## config.mk

```make
export PLATFORM = ihp-sg13g2
export DESIGN_NAME = ram_seq_ctrl
export DESIGN_NICKNAME = d
export VERILOG_FILES = /design/src/rtl/ram_seq_ctrl.sv
export SDC_FILE = /design/constraint.sdc
export NUM_CORES = 1
export LEC_CHECK = 0
export ABC_AREA = 1
export BUFFER_PORTS_ARGS = -buffer_cell sg13g2_buf_4
export CORE_MARGIN = 20
export CORE_UTILIZATION = 30
export DETAILED_ROUTE_END_ITERATION = 10
export HOLD_SLACK_MARGIN = 0.03
export PLACE_DENSITY = 0.53
export SLEW_MARGIN = 5
export SYNTH_ARGS = -nofsm -noshare
export SYNTH_HDL_FRONTEND = slang
export SYNTH_SLANG_ARGS = --single-unit
export TNS_END_PERCENT = 30
```

## constraint.sdc

```tcl
create_clock -name clk -period 1.8 [get_ports clk]
set_clock_uncertainty 0.1 [all_clocks]
set_input_delay 0.54 -clock clk [delete_from_list [all_inputs] [get_ports clk]]
set_output_delay 0.54 -clock clk [all_outputs]
set_load 0.01 [all_outputs]
```

## src/rtl/ram_seq_ctrl.sv

```systemverilog
// ram_seq_ctrl: fills an asynchronous-read single-port RAM from a byte stream
// at consecutive addresses from 0 upward, then dumps the stored entries back
// in write order on request and empties itself for the next fill.
//
// Optional feature macro: RAM_SEQ_LAST_EN adds out_last, which marks the final
// dumped entry. Without it the port and its logic are absent.
//
// Ports:
//   clk, reset          clock, synchronous active-high reset
//   in_data/valid/ready write stream (valid/ready)
//   dump_start          single-cycle request to read out stored entries
//   out_data/valid/ready read stream; out_data passes ram_rdata through
//   ram_addr/wdata/wr   RAM write port and shared (read) address
//   ram_rdata           RAM asynchronous read data
//   count, full, busy   stored entries, buffer full, dump in progress
//   out_last            (RAM_SEQ_LAST_EN only) final dumped entry marker
module ram_seq_ctrl #(
  parameter int unsigned ADDR_WIDTH = 4,
  parameter int unsigned DATA_WIDTH = 8
) (
  input  logic                  clk,
  input  logic                  reset,
  input  logic [DATA_WIDTH-1:0] in_data,
  input  logic                  in_valid,
  output logic                  in_ready,
  input  logic                  dump_start,
  output logic [DATA_WIDTH-1:0] out_data,
  output logic                  out_valid,
  input  logic                  out_ready,
  output logic [ADDR_WIDTH-1:0] ram_addr,
  output logic [DATA_WIDTH-1:0] ram_wdata,
  output logic                  ram_wr,
  input  logic [DATA_WIDTH-1:0] ram_rdata,
  output logic [ADDR_WIDTH:0]   count,
  output logic                  full,
  output logic                  busy
`ifdef RAM_SEQ_LAST_EN
  ,
  output logic                  out_last
`endif
);

  localparam int unsigned CNT_W = ADDR_WIDTH + 1;
  localparam int unsigned DEPTH = 1 << ADDR_WIDTH;

  localparam logic [0:0] S_IDLE = 1'b0;
  localparam logic [0:0] S_DUMP = 1'b1;

  logic [0:0]            state_q, state_d;
  logic [CNT_W-1:0]      count_q, count_d;
  logic [ADDR_WIDTH-1:0] rptr_q,  rptr_d;

  logic                  full_w;
  logic                  wr_en;
  logic                  last_hit;
  logic [CNT_W-1:0]      last_idx;

  // State, entry count and read pointer registers.
  always_ff @(posedge clk) begin
    if (reset) begin
      state_q <= S_IDLE;
      count_q <= '0;
      rptr_q  <= '0;
    end else begin
      state_q <= state_d;
      count_q <= count_d;
      rptr_q  <= rptr_d;
    end
  end

  assign full_w   = (count_q == CNT_W'(DEPTH));
  // Index of the final stored entry; only meaningful while count_q != 0 (DUMP).
  assign last_idx = count_q - CNT_W'(1);
  assign last_hit = ({1'b0, rptr_q} == last_idx);

  // Next-state, handshake and RAM port control.
  always_comb begin
    state_d  = state_q;
    count_d  = count_q;
    rptr_d   = rptr_q;
    in_ready = 1'b0;
    wr_en    = 1'b0;
    ram_addr = count_q[ADDR_WIDTH-1:0];

    case (state_q)
      S_IDLE: begin
        in_ready = !full_w;
        wr_en    = in_valid && !full_w;
        count_d  = count_q + CNT_W'(wr_en);
        // A same-cycle write is counted before deciding whether there is data to dump.
        if (dump_start && (count_d != '0)) begin
          state_d = S_DUMP;
          rptr_d  = '0;
        end
      end
      S_DUMP: begin
        ram_addr = rptr_q;
        if (out_ready) begin
          if (last_hit) begin
            state_d = S_IDLE;
            count_d = '0;
            rptr_d  = '0;
          end else begin
            rptr_d = rptr_q + ADDR_WIDTH'(1);
          end
        end
      end
      default: begin
        state_d = S_IDLE;
      end
    endcase
  end

  assign ram_wr    = wr_en;
  assign ram_wdata = in_data;
  assign out_data  = ram_rdata;
  assign out_valid = (state_q == S_DUMP);
  assign busy      = (state_q == S_DUMP);
  assign count     = count_q;
  assign full      = full_w;

`ifdef RAM_SEQ_LAST_EN
  assign out_last  = (state_q == S_DUMP) && last_hit;
`endif

endmodule

```

Yosys cells after proc, flatten, opt, wreduce, memory -nomap -nowiden
Index checks and enable logic that the tools add are counted.
Widths: inputs -> output; s select.
{ "op_classes": {"n_shift": 0, "multipliers": 0, "mux": 14, "eq_ne": 5, "bitwise_logic": 1, "reduce_logical": 6, "n_addsub": 3, "n_lt_le_gt_ge": 0, "div": 0} }
{ "ops": {"columns": ["op", "n"], "rows": [
  ["$mux 4", 4],
  ["$mux 5", 2],
  ["$pmux 5 s2", 1],
  ["$pmux 4 s2", 1],
  ["$add 5x1->5", 1],
  ["$eq 4x5->1", 1],
  ["$eq 5x5->1 const B", 1],
  ["$mux 1", 5],
  ["$reduce_bool 5->1", 1],
  ["$sub 5x1->5 const B", 1],
  ["$add 4x1->4 const B", 1],
  ["$ne 2x2->1 const B", 2],
  ["$reduce_and 2->1", 2],
  ["$logic_and 1x1->1", 2],
  ["$ne 2x1->1 const B", 1],
  ["$pmux 1 s2", 1],
  ["$logic_not 1->1", 1],
  ["$not 1->1", 1]
]} }
{ "word_totals": {"mem_bits_rw": 0, "regBits": 10, "inputBits": 21, "n_memories": 0, "romBits": 0, "elab_cells": 32, "latchBits": 0, "output_inout_bits": 30} }

Logic depth before layout (Yosys ltp)
Gate-level depths: netlist (run 1).
{ "depth": {"ltp_word": 8, "mapped_depth": 12, "depth_no_buf": 12} }

Worst setup path after synthesis (run 1)
No wires, ideal clock.
{ "synth_timing": {"kind": "input-to-reg", "start": "in in_valid", "end": "reg rptr_q[1]", "path_stages": 11, "t_arrival_ns": 1.251, "setup_ns": 0.119, "path_buffers": 0, "t_required_ns": 1.581, "path_slack_ns": 0.330, "path_cell_list": "nand2_2 nor2_2 nand3_1 nand2_1 nand2_2 nor2_2 nand2_2 nand2_2 nand2_2 nand2_1 nor2b_2"} }
{ "synth_between": {"elab_chain_cells": 6} }
{ "synth_lines": {"columns": ["item", "line", "source"], "rows": [
  ["start, declared", "24", "input logic in_valid,"],
  ["$logic_and 1x1->1", "88", "wr_en = in_valid && !full_w;"],
  ["$add 5x1->5", "89", "count_d = count_q + CNT_W'(wr_en);"],
  ["$reduce_bool 5->1", "91", "if (dump_start && (count_d != '0)) begin"],
  ["$logic_and 1x1->1", "91", null],
  ["$ne 2x2->1 (no line)", null, null],
  ["$reduce_and 2->1 (no line)", null, null],
  ["end signal, assigned", "67", "rptr_q <= rptr_d;"],
  ["end, declared", "51", "logic [ADDR_WIDTH-1:0] rptr_q, rptr_d;"]
]} }
Every way passes these cells.
A chain may end at the register's enable or synchronous reset.

Worst setup path in the final report (run 1)
{ "layout_timing": {"start": "reg count_q[1], in the netlist count[1]", "end": "out in_ready"} }
{ "layout_between": {"elab_chain_cells": 3} }
{ "layout_lines": {"columns": ["item", "line", "source"], "rows": [
  ["start, declared", "50", "logic [CNT_W-1:0] count_q, count_d;"],
  ["start signal, assigned", "66", "count_q <= count_d;"],
  ["$eq 5x5->1", "71", "assign full_w = (count_q == CNT_W'(DEPTH));"],
  ["$logic_not 1->1", "87", "in_ready = !full_w;"],
  ["$mux 1", "85", "case (state_q)"],
  ["end, declared", "25", "output logic in_ready,"]
]} }
Every way passes these cells.

==> results of run 1 <==
through the flow:
| step | hold slack [ns] | worst slack, ns | cells | utilization (%) | cell area, um^2 |
|---|---|---|---|---|---|
| 6_report | 0.262 | 0.222 | 155 | 37.5 | 1850 |
| 3_3_place_gp | 0.255 | 0.185 | 152 | 36.6 | 1810 |
| 5_1_grt | 0.296 | 0.119 | 155 | 37.5 | 1850 |
| 2_1_floorplan | 0.235 | 0.330 | 150 | - | 1660 |
| 4_1_cts | 0.269 | 0.205 | 155 | 37.5 | 1850 |
| 3_5_place_dp | 0.253 | 0.149 | 152 | 36.6 | 1810 |
worst max path at each step:
| stage | start | endpoint | slack [ns] | cells after the start |
|---|---|---|---|---|
| finish | count[1]$_SDFFE_PP0P_ | in_ready | 0.22 | 5 |
| global route | count[1]$_SDFFE_PP0P_ | ram_wr | 0.12 | 5 |
| CTS | count[1]$_SDFFE_PP0P_ | in_ready | 0.20 | 5 |
| detailed placement | in_valid | rptr_q[3]$_SDFFE_PP0P_ | 0.15 | 12 |
| global placement | in_valid | rptr_q[3]$_SDFFE_PP0P_ | 0.18 | 12 |
| floorplan | in_valid | rptr_q[1]$_SDFFE_PP0P_ | 0.33 | 11 |
cell families after synthesis:
logic type,count (synthesis),share of synthesized area (%)
xor+xnor,6,5.46
other cells,1,0.455
compound gates,13,7.39
simple gates,80,43.2
buf+inv,31,12.7
flops,10,30.7
where the power goes:
group,internal [uW],switching [uW],total [uW]
Clock,61.1,48.2,110
Sequential,327,21.4,348
Combinational,82.1,89.5,172
Total,470,159,630
state kept, by name, indices dropped and copies added, names as in the netlist:
| register | cells |
|---|---|
| busy | 1 |
| count | 5 |
| rptr_q | 4 |
cells in the final DEF, fill, tap and decap left out, drive strengths merged:
cell	count
xor2	1
a21oi	8
o21ai	5
tiehi	10
inv	12
buf	24
nand2b	1
nor2	6
nand2	43
dfrbpq	10
nor3	1
nand4	1
nor2b	6
nand3	22
xnor2	5
metal layers:
layer	vias to the layer above	track usage, %	part of all wire, %
Metal2	409	9.89	51
Metal3	22	6.18	47
Metal1	461	-	-
Metal5	-	0	0
Metal4	0	0.345	2.1
Yosys cell counts, drive strengths merged:
library cell and number:
buf 19, nand2 43, nand4 1, tiehi 1, nor2 6, o21ai 5, nor3 1, a21oi 8
nand2b 1, nor2b 6, xor2 1, inv 12, dfrbpq 10, nand3 22, xnor2 5
cell type report:
class / instances / area [um^2] / share of cell area, %
clock buffers: 3 / 43.5 / 2.36
inverters: 12 / 65.3 / 3.53
multi-input cells: 99 / 894 / 48.4
flip-flops and latches: 10 / 490 / 26.5
tie cells: 10 / 72.6 / 3.93
repair buffers: 21 / 283 / 15.3
worst max-delay path: cells and delay by family (launching register included):
family                 cells  cell delay, ns
buffers and inverters      2            0.16
AND/OR/NAND/NOR            3            0.34
flip-flops                 1            0.27
==> Flow_metrics.wiki, run 1 <==
{| class="wikitable"
! Metric !! Value
|-
| Stage delay of the slowest cell on the critical path || 0.27 ns
|-
| Kind of end point of the critical path || output port
|-
| Power Dens Cells || approximately 340 nW/um^2
|-
| Number of buffer cells added on primary ports || 18
|-
| Filler cell count || 350
|-
| H-tree levels || 1
|-
| YS warnings || 1
|-
| Number of hold violations in the final report || 0
|-
| Required time of the critical path || roughly 1.2 ns
|-
| Transition time at the pin with the least slew margin || 0.240 ns
|-
| Largest net degree at the start of global routing || 9
|-
| Number of CTS-inserted buffers || 3
|-
| Outcome || complete, no violations
|-
| Worst R2R Path Depth || 11
|-
| Final estimated routing congestion in global placement || 0.486
|-
| Reg clk slew, reported paths || 0.04 ns
|-
| Tapcell count || 0
|-
| Library cells used by synthesis || 18
|-
| Fin nets || 178
|-
| Routed WL || roughly 3300 um
|-
| First-pass iteration count of the detailed router || 4
|-
| Number of hold-repair buffers added at the cts stage || 0
|-
| Hold_sp || count[3]$_SDFFE_PP0P_
|-
| Number of top-level design ports || 51
|-
| Final TNS setup || 0 ns
|-
| Max-fanout violation count || 0
|-
| Die span in x || 113 um
|-
| Number of instances in the synthesized netlist || 141
|-
| Element type at the critical path start || flop
|-
| Routed Metal3 length || 1540 um
|-
| Share of the clock period used by the worst path || 87.7%
|-
| Number of max-capacitance violations reported || 0
|-
| Fraction of final layout cells sized beyond drive strength 1 || 21.9%
|-
| Post-layout total power || 630 uW
|-
| Top-area cell type share of the netlist area || 30.7%
|-
| Worst-case headroom to the max-slew limit || 90.4%
|-
| Number of antenna violations at the first check in global routing || 0
|-
| Number of DRC markers after the initial detailed-route iteration || 45
|-
| Largest cells by area after synthesis || sg13g2_dfrbpq_1 (31%), sg13g2_nand2_1 (17%), sg13g2_nand3_1 (13%), sg13g2_buf_1 (8.6%), sg13g2_a21oi_1 (4.6%)
|-
| Category of the critical setup timing path || reg2out
|-
| Syn_area_per_cell || 11.3 um^2
|-
| Min-delay worst type || reg2reg
|-
| Max frequency || 634 MHz
|-
| Worst EP arrival || 0.94 ns
|-
| CTS tree || done
|-
| Wire length of the first global-routing pass || roughly 5600 um
|-
| Most area-hungry cell type in the Yosys netlist || sg13g2_dfrbpq_1
|-
| Max Transition Viols Final || 0
|-
| Floorplan die area || between 10000 and 15000 um^2
|-
| ANT cells || 0
|-
| Worst-skew pair later-pin latency || 0.17 ns
|-
| Final critical-path required period || between 1.5 and 2 ns
|-
| Resize count post-CTS || 0
|-
| Leakage power summed over all cells || 0.197 uW
|-
| Worst Hold End || count[3]$_SDFFE_PP0P_
|-
| Vertical extent of the die || between 100 and 150 um
|-
| HPWL after detailed placement || 2780 um
|-
| Setup repair after global routing missed its margin || no
|-
| Reg2reg end || rptr_q[3]$_SDFFE_PP0P_
|-
| Signed area change from the synthesized netlist to the final layout || 15.9%
|-
| Maximum resistive drop on vdd || ~0.0043 V
|-
| Vias in the first global route || 940
|-
| Number of clock sinks || 10
|-
| Final antenna-violating net count || 0
|-
| Root buffer selected by CTS || sg13g2_buf_4
|-
| Floorplan row count || 18
|-
| Sequential fraction of the synthesis area || a little under a third
|-
| Total congestion overflow || 0
|-
| Top fanout value on the critical path || 8
|-
| Hold path depth || 2
|-
| #FFs+latches synth || 10
|-
| Metal2 wire length || 1690 um
|-
| CP cell instances || nor3_2 -> nand3_1 -> inv_1 -> nor2_1 -> buf_4
|-
| Total core area || 4930 um^2
|-
| Post-detailed-route DRC marker count || 0
|-
| DR WL/cell || 21.3 um
|-
| Maximum root-to-sink buffer count || 2
|-
| Reg2reg start || count[1]$_SDFFE_PP0P_
|-
| Metal4 wire length || between 70 and 80 um
|-
| Initial Util || 32.3%
|-
| Global-route usage over all layers || under 10%
|-
| Via Count || 892
|-
| Post-CTS repair timing setup buffer count || 0
|-
| Slowest stage cell on the critical path || sg13g2_dfrbpq_1
|-
| Synthesized area || 1590 um^2
|-
| Reg-to-reg setup timing slack || 0.42 ns
|-
| Via density || roughly 5.8
|-
| Final setup viols || 0
|}
Power figures use the tool's default switching activity.
==> run 2, diff against run 1 <==
--- a/config.mk
+++ b/config.mk
@@ -7,11 +7,13 @@
 export LEC_CHECK = 0
 export ABC_AREA = 1
 export BUFFER_PORTS_ARGS = -buffer_cell sg13g2_buf_4
+export CELL_PAD_IN_SITES_DETAIL_PLACEMENT = 0
+export CELL_PAD_IN_SITES_GLOBAL_PLACEMENT = 1
 export CORE_MARGIN = 20
 export CORE_UTILIZATION = 30
 export DETAILED_ROUTE_END_ITERATION = 10
 export HOLD_SLACK_MARGIN = 0.03
-export PLACE_DENSITY = 0.53
+export PLACE_DENSITY = 0.72
 export SLEW_MARGIN = 5
 export SYNTH_ARGS = -nofsm -noshare
 export SYNTH_HDL_FRONTEND = slang
==> run 2 against run 1 <==
Final area unchanged. Critical path depth did not move. Global-route usage decreased by 0.099 points. First-iteration DRC count is 20% higher. Routed wire length is 2.4% lower. Total power grew 0.41%. Core utilization unchanged. Setup slack got worse by 0.016 ns. Critical endpoint is now ram_wr.
==> Flow_metrics.wiki, run 2 (synthesized netlist as in run 1, its figures left out) <==
{| class="wikitable"
! Metric !! Value
|-
| Floorplan die area || 12700 um^2 (unchanged)
|-
| Maximum resistive drop on vdd || 0.00625 V (+46%)
|-
| Reg-to-reg setup timing slack || 0.39 ns (-0.03 ns)
|-
| Worst R2R Path Depth || 11 (unchanged)
|-
| Largest net degree at the start of global routing || 9 (unchanged)
|-
| Fraction of final layout cells sized beyond drive strength 1 || 21.9% (unchanged)
|-
| Hold path depth || 2 (unchanged)
|-
| Max frequency || 627 MHz (-1.0%)
|-
| Metal4 wire length || 59 um (-17%)
|-
| Setup repair after global routing missed its margin || no
|-
| CTS tree || done
|-
| Signed area change from the synthesized netlist to the final layout || 15.9% (unchanged)
|-
| Post-CTS repair timing setup buffer count || 0 (unchanged)
|-
| Via density || 5.57 (-3.1%)
|-
| Total core area || 4930 um^2 (unchanged)
|-
| Resize count post-CTS || 0 (unchanged)
|-
| Number of clock sinks || 10 (unchanged)
|-
| Final setup viols || 0 (unchanged)
|-
| Routed WL || 3220 um (-2.4%)
|-
| HPWL after detailed placement || 2640 um (-5.1%)
|-
| Wire length of the first global-routing pass || 5480 um (-2.7%)
|-
| Total congestion overflow || 0 (unchanged)
|-
| Final critical-path required period || 1.59 ns (+0.0163 ns)
|-
| Number of hold violations in the final report || 0 (unchanged)
|-
| First-pass iteration count of the detailed router || 4 (unchanged)
|-
| Initial Util || 32.3% (unchanged)
|-
| Vertical extent of the die || 113 um (unchanged)
|-
| Floorplan row count || 18 (unchanged)
|-
| Global-route usage over all layers || 3.88% (-0.099 points)
|-
| H-tree levels || 1 (unchanged)
|-
| Share of the clock period used by the worst path || 88.6% (+0.91 points)
|-
| Metal2 wire length || 1620 um (-4.3%)
|-
| Post-layout total power || 632 uW (+0.41%)
|-
| Transition time at the pin with the least slew margin || 0.223 ns (-0.0166 ns)
|-
| Leading cell types in the layout, fill and taps excluded || sg13g2_nand2_1 (38), sg13g2_nand3_1 (22), sg13g2_buf_4 (21)
|-
| Max-fanout violation count || 0 (unchanged)
|-
| Via Count || 864 (-3.1%)
|-
| Final TNS setup || 0 ns (unchanged)
|-
| Number of antenna violations at the first check in global routing || 0 (unchanged)
|-
| Required time of the critical path || 1.16 ns (about the same)
|-
| Kind of end point of the critical path || output port
|-
| Die span in x || 113 um (unchanged)
|-
| Number of top-level design ports || 51 (unchanged)
|-
| Routed Metal3 length || 1550 um (+0.26%)
|-
| Outcome || complete, no violations
|-
| Tapcell count || 0 (unchanged)
|-
| Power Dens Cells || 342 nW/um^2 (+0.41%)
|-
| Post-detailed-route DRC marker count || 0 (unchanged)
|-
| Worst EP arrival || 0.95 ns (about the same)
|-
| Number of CTS-inserted buffers || 3 (unchanged)
|-
| Top fanout value on the critical path || 8 (unchanged)
|-
| Root buffer selected by CTS || sg13g2_buf_4
|-
| Number of buffer cells added on primary ports || 18 (unchanged)
|-
| ANT cells || 0 (unchanged)
|-
| Category of the critical setup timing path || reg2out
|-
| Maximum root-to-sink buffer count || 2 (unchanged)
|-
| Filler cell count || 346 (-1.1%)
|-
| Worst-skew pair later-pin latency || 0.17 ns (about the same)
|-
| Vias in the first global route || 938 (-0.21%)
|-
| Most common cell after layout, fill and taps aside || sg13g2_nand2_1
|-
| Final antenna-violating net count || 0 (unchanged)
|-
| Element type at the critical path start || flop
|-
| Fin nets || 178 (unchanged)
|-
| Reg clk slew, reported paths || 0.04 ns (about the same)
|-
| Final WS setup || 0.206 ns (-0.0163 ns)
|-
| Final cell utilization of the core || 37.5% (unchanged)
|-
| Number of DRC markers after the initial detailed-route iteration || 54 (+20%)
|-
| Leakage power summed over all cells || 0.198 uW (+0.20%)
|-
| Number of hold-repair buffers added at the cts stage || 0 (unchanged)
|-
| DR WL/cell || 20.8 um (-2.4%)
|-
| Pre-CTS WS || 0.139 ns (-0.0104 ns)
|-
| Largest register FFs || 5 (unchanged)
|-
| Number of max-capacitance violations reported || 0 (unchanged)
|-
| Max Transition Viols Final || 0 (unchanged)
|-
| Min-delay worst type || reg2reg
|-
| Worst-case headroom to the max-slew limit || 91.1% (+0.66 points)
|-
| Final estimated routing congestion in global placement || 0.477 (-1.9%)
|}
## run 2: cell counts in the layout (fill, tap and decap cells not counted)
Identical to the previous run, type by type.
## run 2: worst max-delay path, cell delays in order, from the launching register on
cell and delay [ns]:
sg13g2_dfrbpq_1 0.28, sg13g2_nor3_2 0.15, sg13g2_nand3_1 0.14, sg13g2_nand2_1 0.08, sg13g2_nor2_1 0.04, sg13g2_buf_4 0.08
## run 2: stage by stage
step	hold WS, ns	instance area [um^2]	instances
3_5_place_dp	0.270	1810	152
2_1_floorplan	0.235	1660	150
4_1_cts	0.282	1850	155
6_report	0.279	1850	155
3_3_place_gp	0.267	1810	152
5_1_grt	0.341	1850	155
## run 2: worst paths after layout
check                         from                      to
max          count[1]$_SDFFE_PP0P_                  ram_wr
min          count[4]$_SDFFE_PP0P_   count[4]$_SDFFE_PP0P_
max reg2reg  count[1]$_SDFFE_PP0P_  rptr_q[1]$_SDFFE_PP0P_
min reg2reg  count[4]$_SDFFE_PP0P_   count[4]$_SDFFE_PP0P_
## run 2: power by group
group	switching (uW)	total (uW)	internal [uW]
registers	21.9	349	327
clock network	51.0	112	61.2
logic	88.8	171	82.1
total	162	632	470
## run 2: final cells by class
type | instances | area, um^2 | share of cell area (%)
Clock buffer | 3 | 43.5 | 2.36
Inverter | 12 | 65.3 | 3.53
Multi-Input combinational cell | 99 | 894 | 48.4
Sequential cell | 10 | 490 | 26.5
Tie cell | 10 | 72.6 | 3.93
Timing Repair Buffer | 21 | 283 | 15.3
## run 2: per-layer routing
metal / global-route usage (%) / share of wire (%) / vias up
Metal3: 6.12 / 48 / 18
Metal5: 0 / 0 / -
Metal2: 9.74 / 50 / 383
Metal4: 0.115 / 1.8 / 0
Metal1: - / - / 463
==> run 3, diff against run 2 <==
--- a/config.mk
+++ b/config.mk
@@ -10,10 +10,10 @@
 export CELL_PAD_IN_SITES_DETAIL_PLACEMENT = 0
 export CELL_PAD_IN_SITES_GLOBAL_PLACEMENT = 1
 export CORE_MARGIN = 20
-export CORE_UTILIZATION = 30
+export CORE_UTILIZATION = 33
 export DETAILED_ROUTE_END_ITERATION = 10
 export HOLD_SLACK_MARGIN = 0.03
-export PLACE_DENSITY = 0.72
+export PLACE_DENSITY = 0.79
 export SLEW_MARGIN = 5
 export SYNTH_ARGS = -nofsm -noshare
 export SYNTH_HDL_FRONTEND = slang
==> constraint.sdc (replaced) <==
create_clock -name clk -period 1.6 [get_ports clk]
set_clock_uncertainty 0.1 [all_clocks]
set_input_delay 0.16 -clock clk [delete_from_list [all_inputs] [get_ports clk]]
set_output_delay 0.16 -clock clk [all_outputs]
set_load 0.01 [all_outputs]
==> run 3 against run 2 <==
Register-to-register slack worse by 0.23 ns. Highest routed layer unchanged. Total power rose by 7.1%. Sequential share of layout area grew 0.18 points. Largest power group unchanged. First-iteration DRC count shrank 44%. Via count grew 0.46%.
==> Flow_metrics.wiki, run 3 (synthesized netlist as in run 1, its figures left out) <==
{| class="wikitable"
! Metric !! Value
|-
| Signed area change from the synthesized netlist to the final layout || 15.1%
|-
| Required time of the critical path || 1.55 ns (+0.39 ns)
|-
| Max Transition Viols Final || 0 (unchanged)
|-
| H-tree levels || 1 (unchanged)
|-
| Floorplan die area || 12000 um^2 (-5.9%)
|-
| Post-layout total power || 677 uW (+7.1%)
|-
| Resize count post-CTS || 0 (unchanged)
|-
| Initial Util || 35.9% (+3.6 points)
|-
| Final TNS setup || 0 ns (unchanged)
|-
| Largest net degree at the start of global routing || 9 (unchanged)
|-
| Die span in x || 110 um (-3.0%)
|-
| Final antenna-violating net count || 0 (unchanged)
|-
| Routed WL || 3330 um (+3.3%)
|-
| Vertical extent of the die || 110 um (-3.0%)
|-
| Tapcell count || 0 (unchanged)
|-
| Number of buffer cells added on primary ports || 18 (unchanged)
|-
| Worst-skew pair later-pin latency || 0.16 ns (about the same)
|-
| ANT cells || 0 (unchanged)
|-
| Final setup viols || 0 (unchanged)
|-
| Most common cell after layout, fill and taps aside || sg13g2_nand2_1
|-
| Global-route usage over all layers || 4.05% (+0.17 points)
|-
| Number of clock sinks || 10 (unchanged)
|-
| Number of antenna violations at the first check in global routing || 0 (unchanged)
|-
| Leading cell types in the layout, fill and taps excluded || sg13g2_nand2_1 (38), sg13g2_nand3_1 (22), sg13g2_buf_4 (18)
|-
| Floorplan row count || 17 (-1)
|-
| Root buffer selected by CTS || sg13g2_buf_2
|-
| Routed Metal3 length || 1550 um (about the same)
|-
| Max-fanout violation count || 0 (unchanged)
|-
| Hold path depth || 2 (unchanged)
|-
| Top cell by count, worst path || sg13g2_nand2_2
|-
| Worst-case headroom to the max-slew limit || 90.8% (-0.28 points)
|-
| Number of top-level design ports || 51 (unchanged)
|-
| Final critical-path required period || 1.44 ns
|-
| Cell Count, Final, Fillers Out || 155 (unchanged)
|-
| Top metal layer carrying routed signals || Metal4
|-
| DR WL/cell || 21.5 um (+3.3%)
|-
| CP cell instances || nand2_2 -> nor2_2 -> nand3_1 -> nand2_1 -> nand2_1 -> nor2_2 -> nand2_2 -> nand2_2 -> nand2_2 -> nand2_1 -> nor2b_2
|-
| Stage delay of the slowest cell on the critical path || 0.30 ns (+0.02 ns)
|-
| Post-detailed-route DRC marker count || 0 (unchanged)
|-
| HPWL after detailed placement || 2690 um (+2.1%)
|-
| Register area || 490 um^2 (unchanged)
|-
| Worst EP arrival || 1.39 ns (+0.44 ns)
|-
| Number of DRC markers after the initial detailed-route iteration || 30 (-44%)
|-
| Fin nets || 178 (unchanged)
|-
| Cell count after placement || 152 (unchanged)
|-
| Filler cell count || 304 (-12%)
|-
| Metal4 wire length || 77 um (+31%)
|-
| Max frequency || 692 MHz
|-
| Vias in the first global route || 950 (+1.3%)
|-
| Final cell utilization of the core || 41.3% (+3.8 points)
|-
| Share of the clock period used by the worst path || between 90% and 100%
|-
| Number of hold violations in the final report || 0 (unchanged)
|-
| Number of hold-repair buffers added at the cts stage || 0 (unchanged)
|-
| Number of CTS-inserted buffers || 3 (unchanged)
|-
| Wire length of the first global-routing pass || 5630 um (+2.8%)
|-
| Setup repair after global routing missed its margin || no
|-
| Kind of end point of the critical path || flop
|-
| Min-delay worst type || in2reg
|-
| Post-CTS repair timing setup buffer count || 0 (unchanged)
|-
| Fraction of final layout cells sized beyond drive strength 1 || 23.2% (+1.3 points)
|-
| Total core area || 4440 um^2 (-9.9%)
|-
| Maximum root-to-sink buffer count || 2 (unchanged)
|-
| Via Count || 868 (+0.46%)
|-
| Top fanout value on the critical path || 8 (unchanged)
|-
| Power Dens Cells || 369 nW/um^2 (+7.8%)
|-
| Leakage power summed over all cells || 0.168 uW (-15%)
|-
| Worst R2R Path Depth || 11 (unchanged)
|-
| Maximum resistive drop on vdd || 0.00576 V (-7.8%)
|-
| Final estimated routing congestion in global placement || 0.509 (+6.8%)
|-
| Via density || 5.60 (+0.46%)
|-
| Element type at the critical path start || flop
|-
| Total congestion overflow || 0 (unchanged)
|-
| Number of max-capacitance violations reported || 0 (unchanged)
|-
| Category of the critical setup timing path || reg2reg
|-
| Reg clk slew, reported paths || 0.06 ns (+0.02 ns)
|-
| First-pass iteration count of the detailed router || 5 (+1)
|-
| Transition time at the pin with the least slew margin || 0.230 ns (+0.00691 ns)
|-
| Area occupied by multi-input gates || 894 um^2 (unchanged)
|-
| Largest register FFs || 5 (unchanged)
|-
| Slowest stage cell on the critical path || sg13g2_dfrbpq_1
|-
| Outcome || complete, no violations
|-
| Metal2 wire length || 1710 um (+5.6%)
|-
| CTS tree || done
|}
## run 3: worst paths after layout
check / slack, ns / endpoint / from
min: 0.04 / count[2]$_SDFFE_PP0P_ / reset
min reg2reg: 0.27 / count[4]$_SDFFE_PP0P_ / count[4]$_SDFFE_PP0P_
max: 0.16 / rptr_q[2]$_SDFFE_PP0P_ / count[0]$_SDFFE_PP0P_
max reg2reg: 0.16 / rptr_q[2]$_SDFFE_PP0P_ / count[0]$_SDFFE_PP0P_
## run 3: metrics by stage
step	setup WS (ns)	hold slack [ns]	cell area, um^2
3_5_place_dp	0.189	0.220	1810
6_report	0.155	0.0393	1840
2_1_floorplan	0.377	0.113	1660
5_1_grt	0.000335	0.0370	1840
4_1_cts	0.156	0.0423	1840
3_3_place_gp	0.189	0.218	1810
## run 3: final cells by class
class | instances | area share [%]
clock buffer | 3 | 1.48
inverter | 12 | 3.56
multi-input combinational | 99 | 48.7
sequential | 10 | 26.7
tie | 10 | 3.95
timing repair buffer | 21 | 15.6
## run 3: report_power, final
group          switching (uW)  total (uW)  internal, uW
Combinational            98.5         192          93.6
Clock                    56.4        94.0          37.5
Sequential               25.2         391           366
Total                     180         677           497
## run 3: worst max-delay path, delay by kind of cell (launching register included)
kind | cells | cell delay [ns]
DFF | 1 | 0.30
and+or+nand+nor | 11 | 0.93
## run 3: routing by layer
layer | vias up | GRT usage (%)
Metal4 | 0 | 0.199
Metal3 | 17 | 6.02
Metal2 | 389 | 10.6
Metal5 | - | 0
Metal1 | 462 | -
